**config.mk**
```make
export PLATFORM = asap7
export DESIGN_NAME = bus_arbiter
export DESIGN_NICKNAME = d
export VERILOG_FILES = /design/src/rtl/bus_arbiter.sv
export SDC_FILE = /design/constraint.sdc
export NUM_CORES = 1
export LEC_CHECK = 0
export BUFFER_PORTS_ARGS = -buffer_cell BUFx2_ASAP7_75t_R
export CAP_MARGIN = 0
export CORE_ASPECT_RATIO = 1.1
export CORE_MARGIN = 2
export CORE_UTILIZATION = 50
export CORNER = TC
export DETAILED_ROUTE_END_ITERATION = 7
export GPL_TIMING_DRIVEN = 0
export PLACE_DENSITY_LB_ADDON = 0.1
export SYNTH_ARGS = -nofsm -noshare
export SYNTH_HDL_FRONTEND = slang
export SYNTH_SLANG_ARGS = --single-unit
```
**constraint.sdc**
```tcl
# times in ps, capacitances in fF
create_clock -name clk -period 270 [get_ports clk]
set_input_delay 54 -clock clk [delete_from_list [all_inputs] [get_ports clk]]
set_output_delay 54 -clock clk [all_outputs]
set_load 1 [all_outputs]
```
**src/rtl/bus_arbiter.sv**
```systemverilog
// bus_arbiter: shares memory_bus between the CPU and a DMA requester.
// Round-robin on contention; each access runs SETUP -> WAIT -> DONE.
//
// Ports:
//   clk, reset          clock, synchronous active-high reset
//   cpu_req/_address/_data_in/_write   CPU request, held until cpu_ack
//   cpu_data_out, cpu_ack              CPU read data, one-cycle ack pulse
//   dma_*                              same handshake, DMA side
//   bus_address/_data_in/_enable/_write_enable   to memory_bus
//   bus_data_out, bus_halt             from memory_bus (halt = not done)
//   grant_dma           1 while the current/last access belongs to DMA
//   timeout_error       sticky abort flag
//
// Optional feature: define ARB_TIMEOUT_EN to abort accesses that stay
// halted for TIMEOUT_CYCLES consecutive WAIT cycles.

module bus_arbiter #(
   parameter int SETTLE_CYCLES = 1
`ifdef ARB_TIMEOUT_EN
  ,parameter int TIMEOUT_CYCLES = 4096
`endif
) (
   input  logic        clk,
   input  logic        reset,
   input  logic        cpu_req,
   input  logic [23:0] cpu_address,
   input  logic [7:0]  cpu_data_in,
   input  logic        cpu_write,
   output logic [7:0]  cpu_data_out,
   output logic        cpu_ack,
   input  logic        dma_req,
   input  logic [23:0] dma_address,
   input  logic [7:0]  dma_data_in,
   input  logic        dma_write,
   output logic [7:0]  dma_data_out,
   output logic        dma_ack,
   output logic [23:0] bus_address,
   output logic [7:0]  bus_data_in,
   input  logic [7:0]  bus_data_out,
   output logic        bus_enable,
   output logic        bus_write_enable,
   input  logic        bus_halt,
   output logic        grant_dma,
   output logic        timeout_error
);

   localparam int SW = (SETTLE_CYCLES > 1) ? $clog2(SETTLE_CYCLES) : 1;
   localparam logic [SW-1:0] SETTLE_LAST = SW'(SETTLE_CYCLES - 1);

   localparam logic [1:0] S_IDLE  = 2'd0;
   localparam logic [1:0] S_SETUP = 2'd1;
   localparam logic [1:0] S_WAIT  = 2'd2;
   localparam logic [1:0] S_DONE  = 2'd3;

   logic [1:0]    state;
   logic          last_grant;  // 1 = DMA owned the previous access
   logic [SW-1:0] settle_cnt;
   logic          any_req;
   logic          pick_dma;
   logic          abort;

   assign any_req  = cpu_req | dma_req;
   // On a tie the side that did not go last wins.
   assign pick_dma = dma_req & (~cpu_req | ~last_grant);

`ifdef ARB_TIMEOUT_EN
   logic [12:0] wait_cnt;

   assign abort = (state == S_WAIT) && bus_halt &&
                  (wait_cnt == 13'(TIMEOUT_CYCLES - 1));

   // Counts consecutive halted WAIT cycles; zero outside WAIT.
   always_ff @(posedge clk) begin
      if (reset || state != S_WAIT)
         wait_cnt <= '0;
      else if (bus_halt)
         wait_cnt <= wait_cnt + 13'd1;
   end

   always_ff @(posedge clk) begin
      if (reset)
         timeout_error <= 1'b0;
      else if (abort)
         timeout_error <= 1'b1;
   end
`else
   assign abort         = 1'b0;
   assign timeout_error = 1'b0;
`endif

   always_ff @(posedge clk) begin
      if (reset) begin
         state            <= S_IDLE;
         last_grant       <= 1'b1;
         settle_cnt       <= '0;
         grant_dma        <= 1'b0;
         bus_address      <= '0;
         bus_data_in      <= '0;
         bus_enable       <= 1'b0;
         bus_write_enable <= 1'b0;
         cpu_ack          <= 1'b0;
         dma_ack          <= 1'b0;
         cpu_data_out     <= '0;
         dma_data_out     <= '0;
      end else begin
         cpu_ack <= 1'b0;
         dma_ack <= 1'b0;
         unique case (state)
            S_IDLE: begin
               if (any_req) begin
                  grant_dma        <= pick_dma;
                  bus_address      <= pick_dma ? dma_address : cpu_address;
                  bus_data_in      <= pick_dma ? dma_data_in : cpu_data_in;
                  bus_write_enable <= pick_dma ? dma_write : cpu_write;
                  bus_enable       <= 1'b1;
                  settle_cnt       <= '0;
                  state            <= S_SETUP;
               end
            end
            S_SETUP: begin
               if (settle_cnt == SETTLE_LAST)
                  state <= S_WAIT;
               else
                  settle_cnt <= settle_cnt + SW'(1);
            end
            S_WAIT: begin
               if (!bus_halt || abort) begin
                  state            <= S_DONE;
                  bus_enable       <= 1'b0;
                  bus_write_enable <= 1'b0;
                  if (grant_dma)
                     dma_ack <= 1'b1;
                  else
                     cpu_ack <= 1'b1;
                  // Reads return bus data, or 8'hff when aborted.
                  if (!bus_write_enable) begin
                     if (grant_dma)
                        dma_data_out <= abort ? 8'hff : bus_data_out;
                     else
                        cpu_data_out <= abort ? 8'hff : bus_data_out;
                  end
               end
            end
            S_DONE: begin
               last_grant <= grant_dma;
               state      <= S_IDLE;
            end
         endcase
      end
   end

endmodule
```
Word-level counts from Yosys, hierarchy flattened
Index checks and enable logic that the tools add are counted.
- divide/modulo/power cells: 0
- reduce and logical (&&, ||, !) cells: 10
- $mul: 0
- bitwise operators: 9
- add/subtract/negate cells: 1
- shift operators: 0
- mux-type cells: 17
- eq/ne operators: 6
- order comparisons: 0
- operator list (operator ; number):
    $mux W24 ; 1
    $mux W1 ; 8
    $mux W8 ; 1
    $pmux W2 S4 ; 1
    $reduce_and A4 Y1 ; 2
    $mux W2 ; 3
    $ne A2 B2 Y1 const B ; 3
    $not A1 Y1 ; 6
    $pmux W1 S2 ; 3
    $reduce_and A3 Y1 ; 2
    $eq A2 B2 Y1 const B ; 2
    $reduce_and A2 Y1 ; 2
    $reduce_bool A2 Y1 ; 2
    $reduce_or A3 Y1 ; 1
    $eq A2 B1 Y1 const B ; 1
    $logic_not A2 Y1 ; 1
    $or A1 B1 Y1 ; 2
    $add A1 B1 Y1 const B ; 1
    $and A1 B1 Y1 ; 1
- latch bits: 0
- bits of input ports: 79
- RAM bits: 0
- bits in read-only memories: 0
- output and inout bits: 54
- memories kept: 0
- flip-flop bits (word level): 57
- word-level logic and storage cells: 55

Logic depth before layout (Yosys ltp)
Gate-level depths: netlist (run 1).
- depth after elaboration: 6
- mapped depth: 7
- gate-level depth less buffers: 4

Worst setup path after synthesis (run 1)
OpenSTA, ideal clock, no wires.
- path type: register to register
- start point: register state[0]
- end point: register dma_data_out[5]
- path buffers: 3
- slack: 43.9 ps
- data arrival time: 206.0 ps
- library setup time: 20.1 ps
- stages on the path, launching flop included: 8
- clock period less this slack: 226.1 ps
- data required time: 249.9 ps
- cells stage by stage: DFFHQNx1 > BUFx6f > INVx3 > OR5x1 > BUFx6f > BUFx12f > NAND2x1 > OA211x2
- longest elaborated chain between the ends: 2
- ends and longest elaborated chain (element ; RTL line ; text):
    from (decl) ; 55 ; logic [1:0] state;
    from (signal assigned) ; 93 ; state <= S_IDLE;
    from (signal assigned) ; 117 ; state <= S_SETUP;
    from (signal assigned) ; 122 ; state <= S_WAIT;
    $eq A2 B2 Y1 ; 108 ; unique case (state)
    $reduce_and A4 Y1 (no source line) ; - ;
    to (signal assigned) ; 138 ; dma_data_out <= abort ? 8'hff : bus_data_out;
    to (decl) ; 35 ; output logic [7:0] dma_data_out,
Every way passes these cells.
A chain may end at the register's enable or synchronous reset.

Final worst setup path (run 1)
- start point: register state[0]
- end point: register cpu_data_out[4]
- longest elaborated chain between the ends: 2
- ends and longest elaborated chain (element ; RTL line ; text):
    $eq A2 B2 Y1 ; 108 ;
    $reduce_and A4 Y1 (no source line) ; - ;
    to (signal assigned) ; 140 ; cpu_data_out <= abort ? 8'hff : bus_data_out;
    to (decl) ; 29 ; output logic [7:0] cpu_data_out,
Every way passes these cells.

==> impl_metrics.yaml, run 1 <==
run_status:
  status: "finished clean"
layout:
  fin_nets: 550
  mostFrequentLayoutCell: "BUFx2"
  fillerInstances: 520
  final_util: 0.6752
  final_cell_mix: "157 x BUFx2, 82 x OA211x2, 56 x INVx1, 56 x DFFHQNx1, 49 x NAND2x1"
  antenna_cells: 0
  syn2layout_area_growth_pct: 29.66
  layout.area.seq_sq_um: 16.33
  finalInstanceArea_sq_um: 53.22
  drive_gt1_frac: 0.5551
  multiInputGateArea_sq_um: 18.87
grt:
  grt_util_all_layers: 0.07405
  grt_pass1_vias: 3319
  overflow: 0
  grt_pass1_wl_mm: 1.638
  grt_start_max_net_pins: 17
timing:
  period_needed_ps: 236.5
  finalSetupTns_ps: 0
  slew_headroom: 0.8279
  final_max_slew_viol_count: 0
  max_clock_freq_mhz: 4229
  period_share: 0.8758
  final-hold-violation-count: 0
  worst_pin_slew_ps: 55.06
  skew_ps: 6.097
  setup_slack_ps: 33.53
  rsz0062_at_grt: "false"
  setup_viol: 0
placement:
  dp_slack_ps: 28.26
  dp_hpwl_um: 867.8
  gp_congestion: 0.5518
  post_dp_cell_area_sq_um: 52.50
  port_buffers: 130
routing:
  vias_per_cell: 6.398
  firstDrtPassIters: 4
  drt_wl_total_mm: 1.069
  m3WireLength_um: 451
  dr_wl_m4_um: 144
  vias: 3455
  detail-route-antenna-nets: 0
  wl_per_cell_um: 1.980
  routedLengthm2_um: 379
  drc: 0
  drt-initial-drc-count: 98
clock_network:
  clkTransAtPathRegs_ps: 46
  cts_tree: "done"
  clockBufferDepth: 2
  cts_setup_buffers: 0
  clock-root-buffer: "BUFx2"
  postCtsHoldBufs: 0
  insertion_delay_ps: 59
  cts_buffers: 5
  ctsResizeCount: 0
  htreeDepth: 2
  cts_sinks: 56
yosys:
  yosysWarnings: 1
  synthCells: 334
  ys_seq_area_frac: 0.3979
  syn_nets: 413
  ys_ff_latch: 56
  ys_types: 22
  syn_area_sq_um: 41.04
  postSynthAreaPerCell_sq_um: 0.1229
min_path:
  hold_path_end: "bus_enable"
  holdCritPathClass: "in2reg"
  worstHoldStart: "reset"
  whs_path_depth: 2
worst_setup_path:
  cp-end-kind: "flip-flop"
  cp_common_cell: "BUFx6f"
  reg2reg_to: "cpu_data_out[4]"
  cp-start-kind: "flip-flop"
  crit_slowest_cell: "DFFHQNx1"
  worst_path_largest_cell_delay_ps: 62
  timing.rr.start: "state[0]"
  critical_path.cell_chain: "BUFx6f -> INVx3 -> OR5x1 -> BUFx6f -> BUFx12f -> NAND2x1 -> OA211x2"
  r2r_slack_ps: 34
  worstPathArrival_ps: 286
  crit_family: "buffers and inverters"
  crit_type: "reg2reg"
  cp_num_buf_inv: 4
  cp_max_fo: 10
  required_ps: 320
  worstRegToRegCells: 7
run:
  timing.max_cap.violations: 0
die:
  dieArea_sq_um: 170.6
  num_rows: 34
  io_pins: 133
  core_sq_um: 78.82
  die_h_um: 13.50
  start_util: 0.5207
  fp.dieW_um: 12.64
pwr:
  switching_share: 0.3070
  p_int_uw: 466.5
  power_frac_clock: 0.172
  ir_drop_mv: 3.667
  pwr-share-comb: 0.352
  netSwitchingPower_uw: 206.7
  power_uw: 673.2
  power_density_mw_per_mm2: 12650
  leakagePower_nw: 48.74
  power_frac_seq: 0.476
-- per-layer routing --
metal / track usage / vias to the layer above / part of all wire
M7: 0 / - / 0
M6: 0 / 0 / 0
M5: 0.03771 / 0 / 0.087
M4: 0.05174 / 75 / 0.13
M3: 0.1366 / 240 / 0.42
M2: 0.1400 / 1741 / 0.35
M1: - / 1399 / -
-- registers in the layout, indices dropped and copies added (netlist names) --
name,cells
last_grant,1
dma_ack,1
bus_data_in,8
grant_dma,1
cpu_ack,1
cpu_data_out,8
bus_enable,1
bus_address,24
state,2
dma_data_out,8
bus_write_enable,1
-- area by class of cell --
type	count	share of cell area
inverter	59	0.04959
multi-input combinational	185	0.3545
sequential	56	0.3068
clock buffer	7	0.01205
timing repair buffer	130	0.1781
tie	1	0.0008219
buffer	33	0.05945
clock inverter	1	0.001370
tap	68	0.03726
-- worst max path at each step --
stage,from,to,cells after the start
6_report,state[0],cpu_data_out[4],7
3_3_place_gp,cpu_req,bus_address[18],6
2_1_floorplan,state[0],dma_data_out[5],7
3_5_place_dp,cpu_req,bus_address[18],6
4_1_cts,state[0],cpu_data_out[4],7
5_1_grt,state[0],cpu_data_out[3],7
-- power by group through the flow --
stage | Combinational [mW] | Sequential, mW | Clock, mW
after detailed placement | 0.238 | 0.333 | 0
after global routing | 0.250 | 0.323 | 0.124
final | 0.237 | 0.321 | 0.116
after global placement | 0.237 | 0.332 | 0
after floorplan | 0.166 | 0.330 | 0
after CTS | 0.239 | 0.321 | 0.118
-- synthesized netlist by cell type, drive strengths merged --
| library cell | n | area (sq um) |
|---|---|---|
| AND2 | 3 | 0.2624 |
| AND3 | 2 | 0.1750 |
| AO21 | 35 | 3.062 |
| AO32 | 1 | 0.1166 |
| BUF | 33 | 3.164 |
| DFFHQN | 56 | 16.33 |
| INV | 59 | 2.639 |
| NAND2 | 49 | 4.287 |
| NOR2 | 3 | 0.2624 |
| OA21 | 2 | 0.2041 |
| OA211 | 82 | 9.564 |
| OAI21 | 3 | 0.3499 |
| OR3 | 1 | 0.08748 |
| OR4 | 1 | 0.1021 |
| OR5 | 2 | 0.2333 |
| TIELO | 1 | 0.04374 |
| XOR2 | 1 | 0.1604 |
-- per-stage QoR --
stage | hold WS [ps] | std cells
4_1_cts | 8.358 | 540
2_1_floorplan | 51.18 | 334
3_5_place_dp | 65.36 | 532
5_1_grt | 7.214 | 540
6_report | 9.196 | 540
3_3_place_gp | 64.31 | 532
-- logic make-up (layout without fill, tap and decap cells) --
| family | after synthesis | after routing | share of synthesized area |
|---|---|---|---|
| AO/OA/AOI/OAI | 123 | 123 | 0.3240 |
| buffers and inverters | 92 | 230 | 0.1414 |
| AND/OR/NAND/NOR | 61 | 61 | 0.1318 |
| flip-flops | 56 | 56 | 0.3979 |
| other | 1 | 1 | 0.001066 |
| XOR/XNOR | 1 | 1 | 0.003908 |
Note: power is estimated with default switching activity, not from simulation.
==> run 2: changes to the inputs <==
ABC_AREA = 1   (was unset)
CORE_UTILIZATION = 51   (was 50)
CTS_CLUSTER_DIAMETER = 25   (was unset)
==> run 2 against run 1 <==
Against the previous run:
- synthesized area increased by 7.8%
- largest power group unchanged
- register-to-register slack got worse by 7 ps
- maximum frequency decreased by 8.5%
- die area increased by 3.9%
- critical path depth decreased by 3
- critical endpoint is now grant_dma
- global-route usage decreased by 0.37 points
- routed wire length decreased by 3.0%
- synthesized cell count increased by 4.8%
==> impl_metrics.yaml, run 2 <==
placement:
  gp_congestion: 0.5478
  post_dp_cell_area_sq_um: 55.83
  port_buffers: 131
  dp_hpwl_um: 869.9
  dp.cells: 551
layout:
  largest_register: "bus_address"
  stdcell_count: 561
  antenna_cells: 0
  mostFrequentLayoutCell: "BUFx2"
  finalInstanceArea_sq_um: 57.18
  largest_register_ffs: 24
  drive_gt1_frac: 0.3544
  syn2layout_area_growth_pct: 29.27
  fillerInstances: 484
  final_util: 0.6875
  final_cell_mix: "148 x BUFx2, 83 x AOI21x1, 61 x INVx1"
  fin_nets: 569
clock_network:
  cts_buffers: 5
  clock-root-buffer: "BUFx2"
  postCtsHoldBufs: 0
  htreeDepth: 2
  cts_sinks: 56
  cts_tree: "done"
  insertion_delay_ps: 59
  clockBufferDepth: 2
  clkTransAtPathRegs_ps: 51
yosys:
  synth_compound_area_frac: 0.3510
  synthCells: 350
  ys_types: 18
  yosys.area_share.adder: 0
  syn_nets: 429
  synth_comb_area_leader: "compound AO/OA/AOI/OAI gates"
  postSynthAreaPerCell_sq_um: 0.1264
  synth_area_leader_cell: "DFFHQNx1"
  synthFlopType: "DFFHQNx1"
  yosysWarnings: 1
  synth_top_area_frac: 0.3691
  yosys.area_share.simple: 0.1615
  syn_area_sq_um: 44.24
  yosys.area_share.xor_xnor: 0
  yosys-top-cells-area: "DFFHQNx1 37%, AOI21x1 22%, OAI21x1 9.0%"
  ys_ff_latch: 56
  synth_most_common_cell: "AOI21x1"
  ys_seq_area_frac: 0.3691
  async_reset_ff_frac: 0
  synth_common_cells: "83 x AOI21x1, 61 x INVx1, 56 x DFFHQNx1"
routing:
  detail-route-antenna-nets: 0
  drt_wl_total_mm: 1.037
  drc: 0
  vias_per_cell: 6.100
  drt-initial-drc-count: 52
  vias: 3422
  wl_per_cell_um: 1.848
  firstDrtPassIters: 3
worst_setup_path:
  cp-start-kind: "flip-flop"
  crit_end: "grant_dma"
  r2r_slack_ps: 27
  worst_path_largest_cell_delay_ps: 62
  worstPathArrival_ps: 204
  timing.rr.start: "state[1]"
  cp-end-kind: "primary output"
  worstRegToRegCells: 5
  crit_slowest_cell: "DFFHQNx1"
  crit_family: "buffers and inverters"
  reg2reg_to: "bus_data_in[3]"
  cp_max_fo: 10
  path_depth: 4
  cp_num_buf_inv: 4
  required_ps: 216
  critPathLaunch: "grant_dma"
  crit_type: "reg2out"
  critical_path.cell_chain: "BUFx6f -> INVx5 -> BUFx12f -> BUFx2"
grt:
  grt_use_m2: 0.1304
  overflow: 0
  grt_use_m4: 0.04876
  m3_usage: 0.1286
  grt_start_max_net_pins: 17
  gr-max-usage-layer: "M2"
  grt_pass1_vias: 3433
  grt_util_all_layers: 0.07033
  grt_pass1_wl_mm: 1.630
die:
  start_util: 0.5318
  fp.dieW_um: 12.88
  num_rows: 35
  dieArea_sq_um: 177.3
  die_h_um: 13.77
  io_pins: 133
  core_sq_um: 83.18
timing:
  final-hold-violation-count: 0
  final_max_slew_viol_count: 0
  rsz0062_at_grt: "false"
  setup_viol: 0
  holdWs_ps: 6.905
  worst_pin_slew_ps: 102.7
  slew_headroom: 0.6790
  max_clock_freq_mhz: 3870
  skew_ps: 5.764
  finalSetupTns_ps: 0
  period_share: 0.9571
  period_needed_ps: 258.4
pwr:
  netSwitchingPower_uw: 211.5
  power_frac_clock: 0.211
  p_int_uw: 425.0
  switching_share: 0.3323
  leakagePower_nw: 47.37
  pwr-share-comb: 0.335
  power_frac_seq: 0.455
  ir_drop_mv: 3.221
  power_density_mw_per_mm2: 11130
min_path:
  holdCritPathClass: "in2reg"
run:
  timing.max_cap.violations: 0
run_status:
  status: "finished clean"
-- run 2: power by group through the flow --
stage	Sequential, mW	Clock, mW	Combinational, mW
after floorplan	0.300	0	0.147
after global placement	0.301	0	0.210
after detailed placement	0.301	0	0.213
after CTS	0.290	0.136	0.215
after global routing	0.291	0.143	0.226
final	0.289	0.134	0.213
-- run 2: timing repair --
item	CTS	global route
setup buffers	0	2
resized for setup	7	1
endpoints found under the setup margin	1	1
-- run 2: cells by family (layout without fill, tap and decap cells) --
logic type / count (synthesis) / count (layout)
AO/OA/AOI/OAI: 138 / 138
buffers and inverters: 89 / 230
flip-flops: 56 / 56
other: 1 / 1
AND/OR/NAND/NOR: 66 / 66
-- run 2: per-stage QoR --
stage          total power [mW]  setup WS, ps
2_1_floorplan            0.4471         51.40
5_1_grt                  0.6589         4.938
4_1_cts                  0.6411         4.001
3_5_place_dp             0.5135         34.19
3_3_place_gp             0.5110         37.15
6_report                 0.6365         11.57
-- run 2: worst reg2reg max path, stage delays in order, from the launching register on --
cell,delay (ps)
DFFHQNx1,82
NAND2x2,18
AOI21x1,55
BUFx6f,41
OAI21x1,18
AOI21x1,15
-- run 2: worst min path at each step --
| stage | startpoint | depth (start not counted) | endpoint |
|---|---|---|---|
| 2_1_floorplan | cpu_address[0] | 2 | bus_address[0] |
| 3_3_place_gp | dma_data_out[6] | 2 | dma_data_out[6] |
| 5_1_grt | cpu_address[22] | 3 | bus_address[22] |
| 4_1_cts | cpu_address[16] | 3 | bus_address[16] |
| 6_report | cpu_address[20] | 3 | bus_address[20] |
| 3_5_place_dp | cpu_data_out[1] | 2 | cpu_data_out[1] |
-- run 2: area by class of cell --
type                       instances  area (sq um)  area share
sequential                        56         16.33      0.2856
tap                               70         2.041     0.03570
timing repair buffer             133         9.725      0.1701
buffer                            25         2.595     0.04538
inverter                          64         2.887     0.05048
clock buffer                       8        0.8894     0.01555
multi-input combinational        204         22.67      0.3965
tie                                1       0.04374   0.0007649
-- run 2: metal layers --
layer	vias up	part of all wire	wire, um
M1	1398	-	-
M2	1725	0.34	353
M3	203	0.43	450
M4	92	0.13	133
M5	4	0.095	99
M6	0	0	0
M7	-	0	0
